`config.mk`:
```
export PLATFORM = ihp-sg13g2
export DESIGN_NAME = wb_trap_commit
export DESIGN_NICKNAME = d
export VERILOG_FILES = /design/src/rtl/wb_pkg.sv /design/src/rtl/wb_trap_commit_prio.sv /design/src/rtl/wb_trap_commit.sv
export SDC_FILE = /design/constraint.sdc
export NUM_CORES = 1
export LEC_CHECK = 0
export ABC_AREA = 1
export BUFFER_PORTS_ARGS = -buffer_cell sg13g2_buf_4
export CAP_MARGIN = 10
export CORE_ASPECT_RATIO = 1.4
export CORE_MARGIN = 35
export CORE_UTILIZATION = 40
export CTS_CLUSTER_SIZE = 8
export DETAILED_ROUTE_END_ITERATION = 10
export GPL_TIMING_DRIVEN = 0
export PLACE_DENSITY = 0.7
export SLEW_MARGIN = 10
export SYNTH_ARGS = -nofsm -noshare
export SYNTH_HDL_FRONTEND = slang
export SYNTH_SLANG_ARGS = --single-unit
```
`constraint.sdc`:
```
create_clock -name CLK -period 7.1 [get_ports CLK]
set_clock_uncertainty 0.1 [all_clocks]
set_input_delay 0.355 -clock CLK [delete_from_list [all_inputs] [get_ports CLK]]
set_output_delay 0.355 -clock CLK [all_outputs]
set_load 0.01 [all_outputs]
```
`src/rtl/wb_pkg.sv`:
```
// Shared constants, cause codes and trap FSM encoding for the writeback/commit stage.
package wb_pkg;

  localparam logic [6:0] OP_LOAD   = 7'b0000011;
  localparam logic [6:0] OP_IMM    = 7'b0010011;
  localparam logic [6:0] OP_REG    = 7'b0110011;
  localparam logic [6:0] OP_LUI    = 7'b0110111;
  localparam logic [6:0] OP_AUIPC  = 7'b0010111;
  localparam logic [6:0] OP_SYSTEM = 7'b1110011;
  localparam logic [6:0] OP_JALR   = 7'b1100111;
  localparam logic [6:0] OP_JAL    = 7'b1101111;

  localparam logic [11:0] CSR_MEPC   = 12'h341;
  localparam logic [11:0] CSR_MCAUSE = 12'h342;
  localparam logic [11:0] CSR_MTVAL  = 12'h343;

  // Exception codes, listed in descending priority after interrupts.
  localparam logic [3:0] CAUSE_IAF     = 4'd1;
  localparam logic [3:0] CAUSE_II      = 4'd2;
  localparam logic [3:0] CAUSE_IAM     = 4'd0;
  localparam logic [3:0] CAUSE_ECALL_M = 4'd11;
  localparam logic [3:0] CAUSE_ECALL_U = 4'd8;
  localparam logic [3:0] CAUSE_SAM     = 4'd6;
  localparam logic [3:0] CAUSE_LAM     = 4'd4;
  localparam logic [3:0] CAUSE_SAF     = 4'd7;
  localparam logic [3:0] CAUSE_LAF     = 4'd5;
  localparam logic [3:0] CAUSE_IRQ_EXT = 4'd11;
  localparam logic [3:0] CAUSE_IRQ_TMR = 4'd7;

  typedef enum logic [2:0] {
    S_IDLE,
    S_EPC,
    S_CAUSE,
    S_TVAL,
    S_REDIRECT
  } trap_state_e;

  // Exceptions whose MTVAL carries the faulting address.
  function automatic logic tval_is_addr(input logic [3:0] cause);
    return (cause == CAUSE_IAM) || (cause == CAUSE_IAF) || (cause == CAUSE_LAM) ||
           (cause == CAUSE_LAF) || (cause == CAUSE_SAM) || (cause == CAUSE_SAF);
  endfunction

endpackage

```
`src/rtl/wb_trap_commit_prio.sv`:
```
// Combinational trap priority encoder: interrupts first, then the fixed exception order.
module trap_prio_enc
  import wb_pkg::*;
(
  input  logic       irq_ext,
  input  logic       irq_timer,
  input  logic       iaf,
  input  logic       ii,
  input  logic       iam,
  input  logic       ecall,
  input  logic       priv_m,
  input  logic       sam,
  input  logic       lam,
  input  logic       saf,
  input  logic       laf,
  output logic       take,
  output logic       irq,
  output logic [3:0] cause
);

  always_comb begin
    take  = 1'b1;
    irq   = 1'b0;
    cause = 4'd0;
    if (irq_ext) begin
      irq   = 1'b1;
      cause = CAUSE_IRQ_EXT;
    end else if (irq_timer) begin
      irq   = 1'b1;
      cause = CAUSE_IRQ_TMR;
    end else if (iaf)   cause = CAUSE_IAF;
    else if (ii)        cause = CAUSE_II;
    else if (iam)       cause = CAUSE_IAM;
    else if (ecall)     cause = priv_m ? CAUSE_ECALL_M : CAUSE_ECALL_U;
    else if (sam)       cause = CAUSE_SAM;
    else if (lam)       cause = CAUSE_LAM;
    else if (saf)       cause = CAUSE_SAF;
    else if (laf)       cause = CAUSE_LAF;
    else                take  = 1'b0;
  end

endmodule

```
`src/rtl/wb_trap_commit.sv`:
```
// Registered writeback/commit stage with a multi-cycle trap sequencer (MEPC, MCAUSE, MTVAL, redirect).
module wb_trap_commit
  import wb_pkg::*;
#(
  parameter int XLEN     = 64,
  parameter int REG_W    = 5,
  parameter int IRQ_SYNC = 2
) (
  input  logic             CLK,
  input  logic             RESET,
  input  logic             WB_V,
  input  logic [XLEN-1:0]  WB_PC,
  input  logic [XLEN-1:0]  WB_NPC,
  input  logic [31:0]      WB_IR,
  input  logic [XLEN-1:0]  WB_ALU_RESULT,
  input  logic [XLEN-1:0]  WB_MEM_RESULT,
  input  logic [XLEN-1:0]  WB_RFD,
  input  logic [XLEN-1:0]  WB_CSRFD,
  input  logic [REG_W-1:0] WB_DRID,
  input  logic             MEM_PC_MUX,
  input  logic             WB_ECALL,
  input  logic             WB_MRET,
  input  logic             F_IAM,
  input  logic             F_IAF,
  input  logic             F_II,
  input  logic             MEM_LAM,
  input  logic             MEM_LAF,
  input  logic             MEM_SAM,
  input  logic             MEM_SAF,
  input  logic [XLEN-1:0]  WB_BADADDR,
  input  logic             TIMER,
  input  logic             EXTERNAL,
  input  logic             PRIVILEGE,
  input  logic             MSTATUS_MIE,
  input  logic [XLEN-1:0]  MTVEC,
  input  logic [XLEN-1:0]  MEPC,
  output logic [XLEN-1:0]  WB_RF_DATA,
  output logic [REG_W-1:0] WB_DRID_OUT,
  output logic             WB_LD_REG,
  output logic [XLEN-1:0]  WB_CSR_DATA,
  output logic             WB_ST_CSR,
  output logic             TRAP_CSR_WE,
  output logic [11:0]      TRAP_CSR_ADDR,
  output logic [XLEN-1:0]  TRAP_CSR_WDATA,
  output logic             WB_PC_MUX,
  output logic [XLEN-1:0]  WB_BR_JMP_TARGET,
  output logic             WB_FLUSH,
  output logic             WB_STALL,
  output logic             WB_RETIRE,
  output logic [XLEN-1:0]  WB_CAUSE,
  output logic             WB_CS
);

  trap_state_e      state, state_nxt;
  logic [IRQ_SYNC-1:0] tmr_sync, ext_sync;
  logic             take, irq;
  logic [3:0]       cause;
  logic             latch_trap;

  logic [XLEN-1:0]  trap_pc_p1, trap_tval_p1, trap_tvec_p1;
  logic             trap_irq_p1;
  logic [3:0]       trap_cause_p1;
  logic [XLEN-1:0]  mcause_p1, tvec_base_p1, tvec_target_p1;

  logic [XLEN-1:0]  rf_data_nxt, csr_data_nxt, csr_wdata_nxt, target_nxt, cause_nxt;
  logic [REG_W-1:0] drid_nxt;
  logic [11:0]      csr_addr_nxt;
  logic             ld_reg_nxt, st_csr_nxt, csr_we_nxt, pc_mux_nxt;
  logic             flush_nxt, stall_nxt, retire_nxt, cs_nxt, writes_rd;

  always_ff @(posedge CLK or posedge RESET) begin
    if (RESET) begin
      tmr_sync <= '0;
      ext_sync <= '0;
    end else begin
      tmr_sync[0] <= TIMER;
      ext_sync[0] <= EXTERNAL;
      for (int i = 1; i < IRQ_SYNC; i++) begin
        tmr_sync[i] <= tmr_sync[i-1];
        ext_sync[i] <= ext_sync[i-1];
      end
    end
  end

  trap_prio_enc u_prio (
    .irq_ext   (ext_sync[IRQ_SYNC-1] & MSTATUS_MIE),
    .irq_timer (tmr_sync[IRQ_SYNC-1] & MSTATUS_MIE),
    .iaf       (F_IAF),
    .ii        (F_II),
    .iam       (F_IAM),
    .ecall     (WB_ECALL),
    .priv_m    (PRIVILEGE),
    .sam       (MEM_SAM),
    .lam       (MEM_LAM),
    .saf       (MEM_SAF),
    .laf       (MEM_LAF),
    .take      (take),
    .irq       (irq),
    .cause     (cause)
  );

  // p1: trap context captured at detect, consumed by the following sequencer states
  always_ff @(posedge CLK) begin
    if (latch_trap) begin
      trap_pc_p1    <= WB_PC;
      trap_irq_p1   <= irq;
      trap_cause_p1 <= cause;
      trap_tvec_p1  <= MTVEC;
      if (irq)                     trap_tval_p1 <= '0;
      else if (tval_is_addr(cause)) trap_tval_p1 <= WB_BADADDR;
      else if (cause == CAUSE_II)   trap_tval_p1 <= XLEN'(WB_IR);
      else                          trap_tval_p1 <= '0;
    end
  end

  assign mcause_p1      = {trap_irq_p1, {(XLEN-5){1'b0}}, trap_cause_p1};
  assign tvec_base_p1   = {trap_tvec_p1[XLEN-1:2], 2'b00};
  assign tvec_target_p1 = (trap_irq_p1 && trap_tvec_p1[1:0] == 2'b01)
                        ? tvec_base_p1 + (XLEN'(trap_cause_p1) << 2) : tvec_base_p1;

  always_comb begin
    state_nxt     = state;
    latch_trap    = 1'b0;
    writes_rd     = 1'b0;
    rf_data_nxt   = '0;
    drid_nxt      = '0;
    ld_reg_nxt    = 1'b0;
    csr_data_nxt  = '0;
    st_csr_nxt    = 1'b0;
    csr_we_nxt    = 1'b0;
    csr_addr_nxt  = '0;
    csr_wdata_nxt = '0;
    pc_mux_nxt    = 1'b0;
    target_nxt    = '0;
    flush_nxt     = 1'b0;
    stall_nxt     = 1'b0;
    retire_nxt    = 1'b0;
    cause_nxt     = WB_CAUSE;
    cs_nxt        = 1'b0;
    case (state)
      S_IDLE: if (WB_V) begin
        if (take) begin
          state_nxt     = S_EPC;
          latch_trap    = 1'b1;
          stall_nxt     = 1'b1;
          csr_we_nxt    = 1'b1;
          csr_addr_nxt  = CSR_MEPC;
          csr_wdata_nxt = WB_PC;
        end else if (WB_MRET) begin
          pc_mux_nxt = 1'b1;
          target_nxt = MEPC;
          flush_nxt  = 1'b1;
          retire_nxt = 1'b1;
        end else begin
          case (WB_IR[6:0])
            OP_LOAD: begin
              rf_data_nxt = WB_MEM_RESULT;
              writes_rd   = 1'b1;
            end
            OP_IMM, OP_REG, OP_LUI, OP_AUIPC: begin
              rf_data_nxt = WB_ALU_RESULT;
              writes_rd   = 1'b1;
            end
            OP_SYSTEM: begin
              rf_data_nxt  = WB_RFD;
              csr_data_nxt = WB_CSRFD;
              st_csr_nxt   = 1'b1;
              writes_rd    = 1'b1;
            end
            OP_JALR, OP_JAL: begin
              rf_data_nxt = WB_NPC;
              writes_rd   = 1'b1;
            end
            default: writes_rd = 1'b0;
          endcase
          drid_nxt   = WB_DRID;
          ld_reg_nxt = writes_rd && (WB_DRID != '0);
          pc_mux_nxt = MEM_PC_MUX;
          target_nxt = WB_ALU_RESULT;
          retire_nxt = 1'b1;
        end
      end
      S_EPC: begin
        state_nxt     = S_CAUSE;
        stall_nxt     = 1'b1;
        csr_we_nxt    = 1'b1;
        csr_addr_nxt  = CSR_MCAUSE;
        csr_wdata_nxt = mcause_p1;
      end
      S_CAUSE: begin
        state_nxt     = S_TVAL;
        stall_nxt     = 1'b1;
        csr_we_nxt    = 1'b1;
        csr_addr_nxt  = CSR_MTVAL;
        csr_wdata_nxt = trap_tval_p1;
      end
      S_TVAL: begin
        state_nxt  = S_REDIRECT;
        stall_nxt  = 1'b1;
        pc_mux_nxt = 1'b1;
        target_nxt = tvec_target_p1;
        flush_nxt  = 1'b1;
        cs_nxt     = 1'b1;
        cause_nxt  = mcause_p1;
      end
      S_REDIRECT: state_nxt = S_IDLE;
      default:    state_nxt = S_IDLE;
    endcase
  end

  // Output stage: every output is the registered image of the values computed above
  always_ff @(posedge CLK or posedge RESET) begin
    if (RESET) begin
      state            <= S_IDLE;
      WB_RF_DATA       <= '0;
      WB_DRID_OUT      <= '0;
      WB_LD_REG        <= 1'b0;
      WB_CSR_DATA      <= '0;
      WB_ST_CSR        <= 1'b0;
      TRAP_CSR_WE      <= 1'b0;
      TRAP_CSR_ADDR    <= '0;
      TRAP_CSR_WDATA   <= '0;
      WB_PC_MUX        <= 1'b0;
      WB_BR_JMP_TARGET <= '0;
      WB_FLUSH         <= 1'b0;
      WB_STALL         <= 1'b0;
      WB_RETIRE        <= 1'b0;
      WB_CAUSE         <= '0;
      WB_CS            <= 1'b0;
    end else begin
      state            <= state_nxt;
      WB_RF_DATA       <= rf_data_nxt;
      WB_DRID_OUT      <= drid_nxt;
      WB_LD_REG        <= ld_reg_nxt;
      WB_CSR_DATA      <= csr_data_nxt;
      WB_ST_CSR        <= st_csr_nxt;
      TRAP_CSR_WE      <= csr_we_nxt;
      TRAP_CSR_ADDR    <= csr_addr_nxt;
      TRAP_CSR_WDATA   <= csr_wdata_nxt;
      WB_PC_MUX        <= pc_mux_nxt;
      WB_BR_JMP_TARGET <= target_nxt;
      WB_FLUSH         <= flush_nxt;
      WB_STALL         <= stall_nxt;
      WB_RETIRE        <= retire_nxt;
      WB_CAUSE         <= cause_nxt;
      WB_CS            <= cs_nxt;
    end
  end

endmodule

```
==> flow_results.xml, run 1 <==
<?xml version="1.0" encoding="UTF-8"?>
<metrics>
  <group name="global_routing">
    <metric name="grt_util_all_layers" unit="">0.152</metric>
    <metric name="vias_in_the_first_global_route" unit="">19400</metric>
    <metric name="grt_pass1_wl" unit="mm">203</metric>
    <metric name="number_of_antenna_violations_at_the_first_check_in_global_routing" unit="">0</metric>
    <metric name="grt_start_max_net_pins" unit="">9</metric>
    <metric name="grt.overflow.total" unit="">0</metric>
  </group>
  <group name="drt">
    <metric name="drc" unit="">0</metric>
    <metric name="wl" unit="mm">157</metric>
    <metric name="ant_nets" unit="">0</metric>
    <metric name="wl_per_cell" unit="um">48.4</metric>
    <metric name="dr_total_vias" unit="">19400</metric>
    <metric name="via_density_per_instance" unit="">5.96</metric>
    <metric name="detailedRoute.firstIterationViolations" unit="">1546</metric>
    <metric name="drt-pass1-iter-count" unit="">5</metric>
  </group>
  <group name="logic_synthesis">
    <metric name="ys_types" unit="">37</metric>
    <metric name="ys_seq_area_frac" unit="">0.605</metric>
    <metric name="synth_flop_cell" unit="">sg13g2_dfrbpq_1</metric>
    <metric name="synth-seq-cells" unit="">416</metric>
    <metric name="syn-mean-instance-area" unit="um2">17.5</metric>
    <metric name="ys.warnings.count" unit="">1</metric>
    <metric name="syn-cell-area" unit="um2">33700</metric>
    <metric name="syn_inst" unit="">1925</metric>
  </group>
  <group name="pwr">
    <metric name="pwr_density" unit="nW/um2">151</metric>
    <metric name="static_leakage" unit="nW">2390</metric>
    <metric name="irDropWorstVdd" unit="mV">4.00</metric>
    <metric name="totalPowerFinal" unit="mW">7.90</metric>
  </group>
  <group name="sta">
    <metric name="timing.final.crit_share" unit="">0.367</metric>
    <metric name="layout_min_cycle_time" unit="ns">2.60</metric>
    <metric name="final.hold.worst_slack" unit="ns">0.0942</metric>
    <metric name="grt_setup_unrepaired" unit="">no</metric>
    <metric name="fmax" unit="MHz">384</metric>
    <metric name="fanout_violations" unit="">0</metric>
    <metric name="slew_headroom" unit="">0.823</metric>
    <metric name="slew_at_the_pin_closest_to_its_max_slew_limit" unit="ns">0.445</metric>
    <metric name="report.final.hold_viol_count" unit="">0</metric>
    <metric name="setup_viol" unit="">0</metric>
    <metric name="final_max_slew_viol_count" unit="">0</metric>
  </group>
  <group name="layout">
    <metric name="n_antenna_cell" unit="">0</metric>
    <metric name="final_layout_size_suffix_gt1_frac" unit="">0.312</metric>
    <metric name="layout.core_utilization" unit="">0.629</metric>
    <metric name="nNetsFinal" unit="">3879</metric>
    <metric name="filler_cell_count" unit="">4184</metric>
    <metric name="area_growth_syn_to_layout" unit="%">55.5</metric>
    <metric name="most-common-layout-cells" unit="">909 x sg13g2_buf_4, 416 x sg13g2_dfrbpq_1, 323 x sg13g2_buf_1, 220 x sg13g2_nand2_1, 217 x sg13g2_inv_1</metric>
    <metric name="layout_commonest_cell" unit="">sg13g2_buf_4</metric>
  </group>
  <group name="job">
    <metric name="max_cap_violations" unit="">0</metric>
  </group>
  <group name="clock_network">
    <metric name="num_clock_sinks" unit="">416</metric>
    <metric name="clock_network_latency_to_the_later_pin_of_the_worst_skew_pair" unit="ns">0.29</metric>
    <metric name="ctsRootBufferMaster" unit="">sg13g2_buf_16</metric>
    <metric name="clock_tree.buffer_depth" unit="">3</metric>
    <metric name="cts_tree" unit="">built</metric>
    <metric name="htreeDepth" unit="">3</metric>
    <metric name="worst_setup_hold_path_clk_slew" unit="ns">0.03</metric>
    <metric name="cts_buffers" unit="">61</metric>
  </group>
  <group name="die">
    <metric name="core_region_area" unit="um2">83300</metric>
    <metric name="floorplan.initialDensity" unit="">0.404</metric>
    <metric name="tap-cell-count" unit="">0</metric>
    <metric name="pin_count" unit="">975</metric>
    <metric name="design.die.area" unit="um2">130000</metric>
    <metric name="floorplan.die.width" unit="um">315</metric>
    <metric name="die_y" unit="um">413</metric>
    <metric name="rows" unit="">90</metric>
  </group>
  <group name="setup_path">
    <metric name="critical_path_class" unit="">input port to flip-flop</metric>
    <metric name="cp_data_arrival_time" unit="ns">2.66</metric>
    <metric name="worstSetupEndpointType" unit="">flip-flop</metric>
    <metric name="start_kind" unit="">input port</metric>
    <metric name="critical_path_required_time" unit="ns">7.15</metric>
    <metric name="worst-path-max-fanout" unit="">8</metric>
  </group>
  <group name="outcome">
    <metric name="status" unit="">completed</metric>
  </group>
  <group name="placed_design">
    <metric name="globalplace.congestion" unit="">0.688</metric>
    <metric name="portBuffers" unit="">908</metric>
    <metric name="hpwlAfterDp" unit="mm">141</metric>
  </group>
  <group name="hold_path">
    <metric name="worst_hold_path_type" unit="">flip-flop to flip-flop</metric>
  </group>
</metrics>
## worst max-delay path, stage by stage
cell and delay [ns]:
sg13g2_buf_4 0.07, sg13g2_inv_1 0.04, sg13g2_nor3_1 0.14, sg13g2_and2_1 0.13, sg13g2_nand2_1 0.05, sg13g2_buf_1 0.17, sg13g2_buf_1 0.28, sg13g2_inv_1 0.10
sg13g2_buf_1 0.18, sg13g2_buf_1 0.33, sg13g2_buf_1 0.26, sg13g2_buf_1 0.32, sg13g2_nand2_1 0.11, sg13g2_a21oi_1 0.10
## final timing paths
check	cells past startpoint	endpoint	slack, ns	start
min in group asynchronous	4	state[2]	0.62	RESET
setup / recovery	14	WB_RF_DATA[40]	4.50	WB_IR[1]
max in group asynchronous	7	TRAP_CSR_WDATA[59]	5.34	RESET
setup reg to reg	11	WB_BR_JMP_TARGET[62]	4.66	ext_sync[1]
hold / removal	0	tmr_sync[1]	0.09	tmr_sync[0]
hold reg to reg	0	tmr_sync[1]	0.09	tmr_sync[0]
## cell families (layout without fill, tap and decap cells)
kind of cell / count (synthesis) / after routing / synth area share
AOI/OAI and AO/OA: 509 / 509 / 0.152
xor gates and xnor gates: 43 / 43 / 0.0185
buffers and inverters: 401 / 1530 / 0.0767
DFF: 416 / 416 / 0.605
muxes: 32 / 32 / 0.0172
other: 2 / 199 / 0.000431
and+or+nand+nor: 522 / 522 / 0.130
## metal layers
layer,GRT usage,routed length [um]
Metal3,0.279,81700
Metal4,0.0119,8930
Metal2,0.322,66600
Metal5,0,48
## stage by stage
stage	area (um2)	setup slack, ns	cells	TNS [ns]
finish	52400	4.50	3251	0
global route	52400	4.29	3251	0
CTS	52400	4.47	3251	0
detailed placement	49400	4.13	3184	0
global placement	48300	-0.427	3030	-73.28
floorplan	35100	1.66	2122	0
## area by class of cell
type / instances / area, um2 / share of cell area
flip-flops and latches: 416 / 20400 / 0.389
repair buffers: 1064 / 14300 / 0.274
multi-input cells: 1106 / 10700 / 0.204
clock buffers: 65 / 2950 / 0.0563
tie cells: 199 / 1440 / 0.0276
plain buffers: 178 / 1340 / 0.0256
inverters: 223 / 1240 / 0.0237
## cells in the mapped netlist, drive strengths merged, types with 3 or more instances
master	n	area, um2
o21ai	198	1800
xnor2	33	479
a22oi	149	1620
nand4	16	174
nand3b	3	38.1
and2	8	72.6
a221oi	40	581
buf	178	1340
inv	223	1240
mux2	32	581
nor3	36	363
nand2	230	1710
a21oi	121	1100
nand2b	6	54.4
nor4	12	152
nor2b	115	1050
nor2	72	548
dfrbpq	416	20400
xor2	10	145
nand3	20	181
## power breakdown
group	total, mW	internal [mW]	switching, mW
clock network	2.04	1.33	0.713
logic	1.68	0.769	0.911
registers	4.18	3.96	0.217
total	7.90	6.06	1.84
## registers in the layout (all words and copies together) (netlist names), 2 cells and up
register          count
trap_tvec_p1         64
trap_cause_p1         4
TRAP_CSR_ADDR         3
state                 3
WB_RF_DATA           64
WB_BR_JMP_TARGET     64
TRAP_CSR_WDATA       64
ext_sync              2
WB_DRID_OUT           5
tmr_sync              2
WB_CSR_DATA          64
trap_tval_p1         64
WB_CAUSE              5
## repair_timing
action | CTS | global route
setup buffers | 0 | 0
gates resized for setup | 0 | 0
hold buffers | 2 | 0
endpoints found under the hold margin | 2 | 0
No activity file was read; power rests on OpenSTA's default activity.
==> run 2, diff against run 1 <==
- ABC_AREA: 1 -> 0
- clock period: 7.1 -> 2.7 ns (I/O delays scaled with it)
==> run 2 against run 1 <==
- sequential power rose to 2.6 times the previous value
- critical path depth down 1
- global-route usage up 0.74 points
- worst setup slack worse by 4.4 ns
- critical path type unchanged
==> flow_results.xml, run 2 <==
<?xml version="1.0" encoding="UTF-8"?>
<metrics>
  <group name="drt">
    <metric name="drt-metal2-wl" unit="mm">76.0</metric>
    <metric name="dr_total_vias" unit="">22500</metric>
    <metric name="detailroute.wirelength.metal3" unit="mm">84.1</metric>
    <metric name="metal4_wirelength" unit="mm">10.7</metric>
    <metric name="drc" unit="">0</metric>
    <metric name="ant_nets" unit="">0</metric>
    <metric name="wl" unit="mm">171</metric>
    <metric name="via_density_per_instance" unit="">6.08</metric>
    <metric name="detailedRoute.firstIterationViolations" unit="">2022</metric>
    <metric name="wl_per_cell" unit="um">46.3</metric>
    <metric name="drt-pass1-iter-count" unit="">5</metric>
  </group>
  <group name="layout">
    <metric name="final_cell_area" unit="um2">61400</metric>
    <metric name="layout_commonest_cell" unit="">sg13g2_buf_4</metric>
    <metric name="n_antenna_cell" unit="">0</metric>
    <metric name="most-common-layout-cells" unit="">915 x sg13g2_buf_4, 491 x sg13g2_dlygate4sd3_1, 416 x sg13g2_dfrbpq_1, 331 x sg13g2_buf_1, 214 x sg13g2_inv_1</metric>
    <metric name="nNetsFinal" unit="">4326</metric>
    <metric name="final_layout_size_suffix_gt1_frac" unit="">0.281</metric>
    <metric name="filler_cell_count" unit="">3321</metric>
    <metric name="regArea" unit="um2">20400</metric>
    <metric name="area_growth_syn_to_layout" unit="%">77.2</metric>
    <metric name="multi_input_area" unit="um2">11200</metric>
  </group>
  <group name="logic_synthesis">
    <metric name="syn_inst" unit="">1873</metric>
    <metric name="syn-cell-area" unit="um2">34700</metric>
    <metric name="yosysTopAreaCellShare" unit="">0.588</metric>
    <metric name="syn-mean-instance-area" unit="um2">18.5</metric>
    <metric name="leading_post_synthesis_cells_by_instance_count" unit="">416 x sg13g2_dfrbpq_1, 215 x sg13g2_inv_1, 165 x sg13g2_buf_1, 164 x sg13g2_a22oi_1, 139 x sg13g2_o21ai_1</metric>
    <metric name="synth_flop_cell" unit="">sg13g2_dfrbpq_1</metric>
    <metric name="yosys.cell_count.top_type" unit="">sg13g2_dfrbpq_1</metric>
    <metric name="synth-seq-cells" unit="">416</metric>
    <metric name="synth.top_cells.by_area" unit="">sg13g2_dfrbpq_1 59%, sg13g2_mux2_1 6.4%, sg13g2_a22oi_1 5.1%</metric>
    <metric name="ys_types" unit="">37</metric>
    <metric name="largest_area_contributor_in_the_netlist" unit="">sg13g2_dfrbpq_1</metric>
    <metric name="ys.warnings.count" unit="">1</metric>
    <metric name="ys_seq_area_frac" unit="">0.588</metric>
  </group>
  <group name="die">
    <metric name="pin_count" unit="">975</metric>
    <metric name="die_y" unit="um">418</metric>
    <metric name="floorplan.die.width" unit="um">319</metric>
    <metric name="floorplan.initialDensity" unit="">0.405</metric>
    <metric name="tap-cell-count" unit="">0</metric>
    <metric name="rows" unit="">91</metric>
    <metric name="design.die.area" unit="um2">133000</metric>
    <metric name="core_region_area" unit="um2">85500</metric>
  </group>
  <group name="clock_network">
    <metric name="cts_setup_buffers" unit="">0</metric>
    <metric name="cts_tree" unit="">built</metric>
    <metric name="clock_tree.buffer_depth" unit="">3</metric>
    <metric name="post_cts_resized" unit="">0</metric>
    <metric name="clock_network_latency_to_the_later_pin_of_the_worst_skew_pair" unit="ns">0.30</metric>
    <metric name="post_cts_hold_buffer_count" unit="">482</metric>
    <metric name="worst_setup_hold_path_clk_slew" unit="ns">0.03</metric>
    <metric name="htreeDepth" unit="">3</metric>
    <metric name="num_clock_sinks" unit="">416</metric>
    <metric name="ctsRootBufferMaster" unit="">sg13g2_buf_16</metric>
    <metric name="cts_buffers" unit="">61</metric>
  </group>
  <group name="sta">
    <metric name="report.final.hold_viol_count" unit="">0</metric>
    <metric name="grt_setup_unrepaired" unit="">no</metric>
    <metric name="layout_min_cycle_time" unit="ns">2.59</metric>
    <metric name="fmax" unit="MHz">386</metric>
    <metric name="timing.final.crit_share" unit="">0.959</metric>
    <metric name="slew_headroom" unit="">0.763</metric>
    <metric name="final_max_slew_viol_count" unit="">0</metric>
    <metric name="fanout_violations" unit="">0</metric>
    <metric name="setup_viol" unit="">0</metric>
    <metric name="totalNegativeSetupSlack" unit="ns">0</metric>
    <metric name="slew_at_the_pin_closest_to_its_max_slew_limit" unit="ns">0.595</metric>
  </group>
  <group name="setup_path">
    <metric name="timing.critical_path.slowest_cell_delay" unit="ns">0.41</metric>
    <metric name="cp_data_arrival_time" unit="ns">2.66</metric>
    <metric name="cp_cell_sequence" unit="">dlygate4sd3_1, buf_4, o21ai_1, nand4_1, nor2b_1, buf_1, nand3_1, buf_2, buf_1, buf_2, buf_1, o21ai_1, dlygate4sd3_1</metric>
    <metric name="worstSetupEndpointType" unit="">flip-flop</metric>
    <metric name="cp_num_buf_inv" unit="">8</metric>
    <metric name="worst-path-max-fanout" unit="">8</metric>
    <metric name="critical_path_class" unit="">input port to flip-flop</metric>
    <metric name="timing.critical_path.max_delay_family" unit="">buffers and inverters</metric>
    <metric name="start_kind" unit="">input port</metric>
    <metric name="critical_path_required_time" unit="ns">2.77</metric>
    <metric name="crit_slowest_cell" unit="">sg13g2_dlygate4sd3_1</metric>
    <metric name="cpMostUsedCell" unit="">sg13g2_buf_1</metric>
  </group>
  <group name="global_routing">
    <metric name="grt.overflow.total" unit="">0</metric>
    <metric name="number_of_antenna_violations_at_the_first_check_in_global_routing" unit="">0</metric>
    <metric name="grt_pass1_wl" unit="mm">227</metric>
    <metric name="grt_start_max_net_pins" unit="">9</metric>
    <metric name="grt_util_all_layers" unit="">0.160</metric>
    <metric name="vias_in_the_first_global_route" unit="">22700</metric>
  </group>
  <group name="placed_design">
    <metric name="hpwlAfterDp" unit="mm">132</metric>
    <metric name="portBuffers" unit="">906</metric>
    <metric name="placed_cell_area" unit="um2">50500</metric>
    <metric name="globalplace.congestion" unit="">0.669</metric>
  </group>
  <group name="job">
    <metric name="max_cap_violations" unit="">0</metric>
  </group>
  <group name="hold_path">
    <metric name="worst_hold_path_type" unit="">input port to flip-flop</metric>
  </group>
  <group name="outcome">
    <metric name="status" unit="">completed</metric>
  </group>
  <group name="pwr">
    <metric name="irDropWorstVdd" unit="mV">9.95</metric>
    <metric name="pwr_density" unit="nW/um2">357</metric>
    <metric name="static_leakage" unit="nW">2230</metric>
  </group>
</metrics>
## run 2: cell types whose count changed after synthesis, sizes merged, moves of 12 or more
cell,previous run,this run
nand3,20,36
nand2,230,131
a21oi,121,10
nor4,12,24
buf,178,221
nand4,16,28
o21ai,198,139
nor2b,115,10
mux2,32,124
a22oi,149,164
and2,8,77
a221oi,40,66
nor2,72,86
## run 2: worst register-to-register path: stages, from the launching register on
cell,delay (ns)
sg13g2_dfrbpq_1,0.20
sg13g2_o21ai_1,0.22
sg13g2_nand4_1,0.26
sg13g2_nor2b_1,0.13
sg13g2_buf_1,0.15
sg13g2_nand3_1,0.07
sg13g2_buf_2,0.11
sg13g2_buf_1,0.28
sg13g2_buf_2,0.19
sg13g2_buf_1,0.23
sg13g2_o21ai_1,0.11
sg13g2_dlygate4sd3_1,0.41
## run 2: cells by family after synthesis
family	count (synthesis)	share of synthesized area
flops	416	0.588
buf+inv	436	0.0877
other cells	2	0.000419
compound gates	385	0.120
simple gates	453	0.115
mux	124	0.0650
xor+xnor	57	0.0239
## run 2: cell type report
| cell class | count | area share |
|---|---|---|
| Inverter | 215 | 0.0191 |
| Clock buffer | 65 | 0.0480 |
| Timing Repair Buffer | 1563 | 0.364 |
| Multi-Input combinational cell | 1019 | 0.183 |
| Tie cell | 199 | 0.0235 |
| Sequential cell | 416 | 0.332 |
| Buffer | 221 | 0.0305 |
## run 2: power breakdown
group          total [mW]  switching [mW]  internal (mW)
registers            11.0           0.581           10.4
clock network        5.44            1.94           3.50
logic                5.48            2.66           2.82
total                21.9            5.18           16.7
## run 2: final timing paths
kind / start / slack [ns] / endpoint / depth (start not counted)
worst min-delay path: MEPC[33] / 0.05 / WB_BR_JMP_TARGET[33] / 4
min in group asynchronous: RESET / 0.36 / WB_BR_JMP_TARGET[10] / 4
worst max register to register: ext_sync[1] / 0.12 / trap_tval_p1[23] / 11
max in group asynchronous: RESET / 1.34 / WB_CSR_DATA[53] / 6
worst max-delay path: MSTATUS_MIE / 0.11 / trap_tval_p1[23] / 13
worst min register to register: tmr_sync[0] / 0.09 / tmr_sync[1] / 0
## run 2: through the flow
| step | utilization | setup slack, ns | cells | hold slack [ns] | power (mW) |
|---|---|---|---|---|---|
| finish | 0.718 | 0.110 | 3698 | 0.0488 | 21.9 |
| global route | 0.718 | 0.0186 | 3698 | 0.00107 | 22.5 |
| CTS | 0.716 | 0.231 | 3689 | 0.00000414 | 21.6 |
| detailed placement | 0.590 | 0.238 | 3142 | 0.0883 | 15.6 |
| global placement | 0.576 | 0.237 | 2976 | 0.0847 | 15.3 |
| floorplan | - | 1.02 | 2070 | 0.0672 | 13.1 |
## run 2: metal layers
layer,part of all wire,GRT usage
Metal5,0.0025,0.00115
Metal4,0.062,0.0134
Metal3,0.49,0.280
Metal2,0.44,0.350
==> run 3, diff against run 2 <==
==> constraint.sdc (replaced) <==
create_clock -name CLK -period 2.7 [get_ports CLK]
set_clock_uncertainty 0.1 [all_clocks]
set_input_delay 0.54 -clock CLK [delete_from_list [all_inputs] [get_ports CLK]]
set_output_delay 0.54 -clock CLK [all_outputs]
set_load 0.01 [all_outputs]
==> run 3 against run 2 <==
- die area did not move
- worst setup slack gained 0.045 ns
- critical path depth stayed put
- power shrank 4.3%
- hold slack better by 0.044 ns
- final cell count fell by 13%
- register-to-register slack better by 0.17 ns
- design area decreased by 13%
- sequential share of layout area up 5.0 points
- core utilization fell by 9.4 points
- clock-buffer cell count stayed put
- sequential power about the same
- critical endpoint is now WB_CSR_DATA[33]
==> flow_results.xml, run 3 (synthesized netlist as in run 2, its figures left out) <==
<?xml version="1.0" encoding="UTF-8"?>
<metrics>
  <group name="outcome">
    <metric name="status" unit="">completed</metric>
  </group>
  <group name="clock_network">
    <metric name="clock_network_latency_to_the_later_pin_of_the_worst_skew_pair" unit="ns">0.29</metric>
    <metric name="num_clock_sinks" unit="">416</metric>
    <metric name="cts_tree" unit="">built</metric>
    <metric name="worst_setup_hold_path_clk_slew" unit="ns">0.03</metric>
    <metric name="clock_tree.buffer_depth" unit="">3</metric>
    <metric name="post_cts_resized" unit="">0</metric>
    <metric name="post_cts_hold_buffer_count" unit="">0</metric>
    <metric name="cts_setup_buffers" unit="">0</metric>
    <metric name="ctsRootBufferMaster" unit="">sg13g2_buf_16</metric>
    <metric name="htreeDepth" unit="">3</metric>
    <metric name="cts_buffers" unit="">61</metric>
  </group>
  <group name="drt">
    <metric name="detailroute.wirelength.metal3" unit="mm">78.1</metric>
    <metric name="metal4_wirelength" unit="mm">5.24</metric>
    <metric name="drt-metal2-wl" unit="mm">65.2</metric>
    <metric name="dr.max_layer_used" unit="">Metal5</metric>
    <metric name="detailedRoute.firstIterationViolations" unit="">1423</metric>
    <metric name="wl" unit="mm">149</metric>
    <metric name="drc" unit="">0</metric>
    <metric name="via_density_per_instance" unit="">5.89</metric>
    <metric name="drt-pass1-iter-count" unit="">5</metric>
    <metric name="wl_per_cell" unit="um">46.4</metric>
    <metric name="ant_nets" unit="">0</metric>
    <metric name="dr_total_vias" unit="">18900</metric>
  </group>
  <group name="global_routing">
    <metric name="grt_pass1_wl" unit="mm">196</metric>
    <metric name="grt_util_all_layers" unit="">0.141</metric>
    <metric name="grt.overflow.total" unit="">0</metric>
    <metric name="vias_in_the_first_global_route" unit="">19500</metric>
    <metric name="number_of_antenna_violations_at_the_first_check_in_global_routing" unit="">1</metric>
    <metric name="grt_start_max_net_pins" unit="">9</metric>
  </group>
  <group name="job">
    <metric name="max_cap_violations" unit="">0</metric>
  </group>
  <group name="setup_path">
    <metric name="timing.critical_path.max_delay_family" unit="">simple AND/OR/NAND/NOR gates</metric>
    <metric name="timing.critical_path.slowest_cell_delay" unit="ns">0.27</metric>
    <metric name="critical_path_required_time" unit="ns">2.78</metric>
    <metric name="cp_num_buf_inv" unit="">7</metric>
    <metric name="critical_path_class" unit="">input port to flip-flop</metric>
    <metric name="start_kind" unit="">input port</metric>
    <metric name="cp_data_arrival_time" unit="ns">2.62</metric>
    <metric name="worst-path-max-fanout" unit="">8</metric>
    <metric name="cp_cell_sequence" unit="">buf_4, nor4_1, nand2_1, or4_1, buf_2, nor2_2, and2_1, buf_1, buf_8, buf_1, buf_8, buf_1, and2_1</metric>
    <metric name="cpMostUsedCell" unit="">sg13g2_buf_1</metric>
    <metric name="crit_slowest_cell" unit="">sg13g2_nor4_1</metric>
    <metric name="worstSetupEndpointType" unit="">flip-flop</metric>
  </group>
  <group name="sta">
    <metric name="grt_setup_unrepaired" unit="">no</metric>
    <metric name="setup_viol" unit="">0</metric>
    <metric name="fanout_violations" unit="">0</metric>
    <metric name="final_max_slew_viol_count" unit="">0</metric>
    <metric name="timing.final.crit_share" unit="">0.942</metric>
    <metric name="layout_min_cycle_time" unit="ns">2.54</metric>
    <metric name="totalNegativeSetupSlack" unit="ns">0</metric>
    <metric name="slew_headroom" unit="">0.745</metric>
    <metric name="slew_at_the_pin_closest_to_its_max_slew_limit" unit="ns">0.639</metric>
    <metric name="fmax" unit="MHz">393</metric>
    <metric name="report.final.hold_viol_count" unit="">0</metric>
  </group>
  <group name="die">
    <metric name="die_y" unit="um">418</metric>
    <metric name="design.die.area" unit="um2">133000</metric>
    <metric name="rows" unit="">91</metric>
    <metric name="pin_count" unit="">975</metric>
    <metric name="tap-cell-count" unit="">0</metric>
    <metric name="floorplan.die.width" unit="um">319</metric>
    <metric name="floorplan.initialDensity" unit="">0.405</metric>
    <metric name="core_region_area" unit="um2">85500</metric>
  </group>
  <group name="layout">
    <metric name="finalNonFillerCells" unit="">3209</metric>
    <metric name="most-common-layout-cells" unit="">915 x sg13g2_buf_4, 416 x sg13g2_dfrbpq_1, 331 x sg13g2_buf_1, 214 x sg13g2_inv_1, 164 x sg13g2_a22oi_1</metric>
    <metric name="layout_commonest_cell" unit="">sg13g2_buf_4</metric>
    <metric name="area_growth_syn_to_layout" unit="%">54.1</metric>
    <metric name="filler_cell_count" unit="">4223</metric>
    <metric name="multi_input_area" unit="um2">11200</metric>
    <metric name="regArea" unit="um2">20400</metric>
    <metric name="final_layout_size_suffix_gt1_frac" unit="">0.324</metric>
    <metric name="final_cell_area" unit="um2">53400</metric>
    <metric name="nNetsFinal" unit="">3835</metric>
  </group>
  <group name="placed_design">
    <metric name="hpwlAfterDp" unit="mm">132</metric>
    <metric name="placed_cell_area" unit="um2">50500</metric>
    <metric name="portBuffers" unit="">906</metric>
    <metric name="placed_cells" unit="">3142</metric>
    <metric name="globalplace.congestion" unit="">0.669</metric>
  </group>
  <group name="pwr">
    <metric name="totalPowerFinal" unit="mW">21.0</metric>
    <metric name="static_leakage" unit="nW">2480</metric>
    <metric name="irDropWorstVdd" unit="mV">18.1</metric>
    <metric name="pwr_density" unit="nW/um2">393</metric>
  </group>
  <group name="hold_path">
    <metric name="worst_hold_path_type" unit="">flip-flop to flip-flop</metric>
  </group>
</metrics>
[run 3: cell types whose count changed in the layout (fill, tap and decap cells not counted), sizes merged]
| cell | change |
|---|---|
| antennanp | +2 |
| dlygate4sd3 | -491 |
[run 3: area by class of cell]
| cell class | instances | share of cell area |
|---|---|---|
| diodes | 2 | 0.000204 |
| plain buffers | 221 | 0.0350 |
| clock buffers | 65 | 0.0552 |
| inverters | 215 | 0.0220 |
| multi-input cells | 1019 | 0.210 |
| flip-flops and latches | 416 | 0.382 |
| tie cells | 199 | 0.0270 |
| repair buffers | 1072 | 0.269 |
[run 3: power by group]
part | total (mW) | switching, mW | internal [mW]
Sequential | 11.0 | 0.555 | 10.4
Combinational | 4.63 | 2.38 | 2.25
Clock | 5.39 | 1.89 | 3.50
[run 3: final timing paths]
path                             start              endpoint  slack [ns]  depth (start not counted)
max reg2reg                   state[2]       WB_CSR_DATA[33]        0.29                         12
min                        ext_sync[0]           ext_sync[1]        0.09                          0
min in group asynchronous        RESET  WB_BR_JMP_TARGET[10]        0.76                          4
max in group asynchronous        RESET           ext_sync[0]        1.05                          6
max                            MEM_SAF       WB_CSR_DATA[33]        0.16                         13
min reg2reg                ext_sync[0]           ext_sync[1]        0.09                          0
[run 3: metal layers]
layer / GRT usage / up-vias
Metal1: - / 9152
Metal2: 0.296 / 9109
Metal3: 0.263 / 640
Metal4: 0.00424 / 13
Metal5: 0.000993 / -
[run 3: metrics by stage]
| step | hold WS (ns) | utilization | setup WS, ns |
|---|---|---|---|
| 2_1_floorplan | 0.0836 | - | 0.615 |
| 3_3_place_gp | 0.0847 | 0.576 | -0.168 |
| 3_5_place_dp | 0.0883 | 0.590 | -0.167 |
| 4_1_cts | 0.0957 | 0.624 | 0.210 |
| 5_1_grt | 0.0973 | 0.624 | 0.0673 |
| 6_report | 0.0926 | 0.625 | 0.155 |
[run 3: worst reg2reg max path, stage by stage, from the launching register on]
cell	delay, ns
sg13g2_dfrbpq_1	0.19
sg13g2_nor2_1	0.12
sg13g2_nand3b_1	0.23
sg13g2_or4_1	0.21
sg13g2_buf_2	0.13
sg13g2_nor2_2	0.22
sg13g2_and2_1	0.15
sg13g2_buf_1	0.13
sg13g2_buf_8	0.10
sg13g2_buf_1	0.27
sg13g2_buf_8	0.16
sg13g2_buf_1	0.17
sg13g2_and2_1	0.13
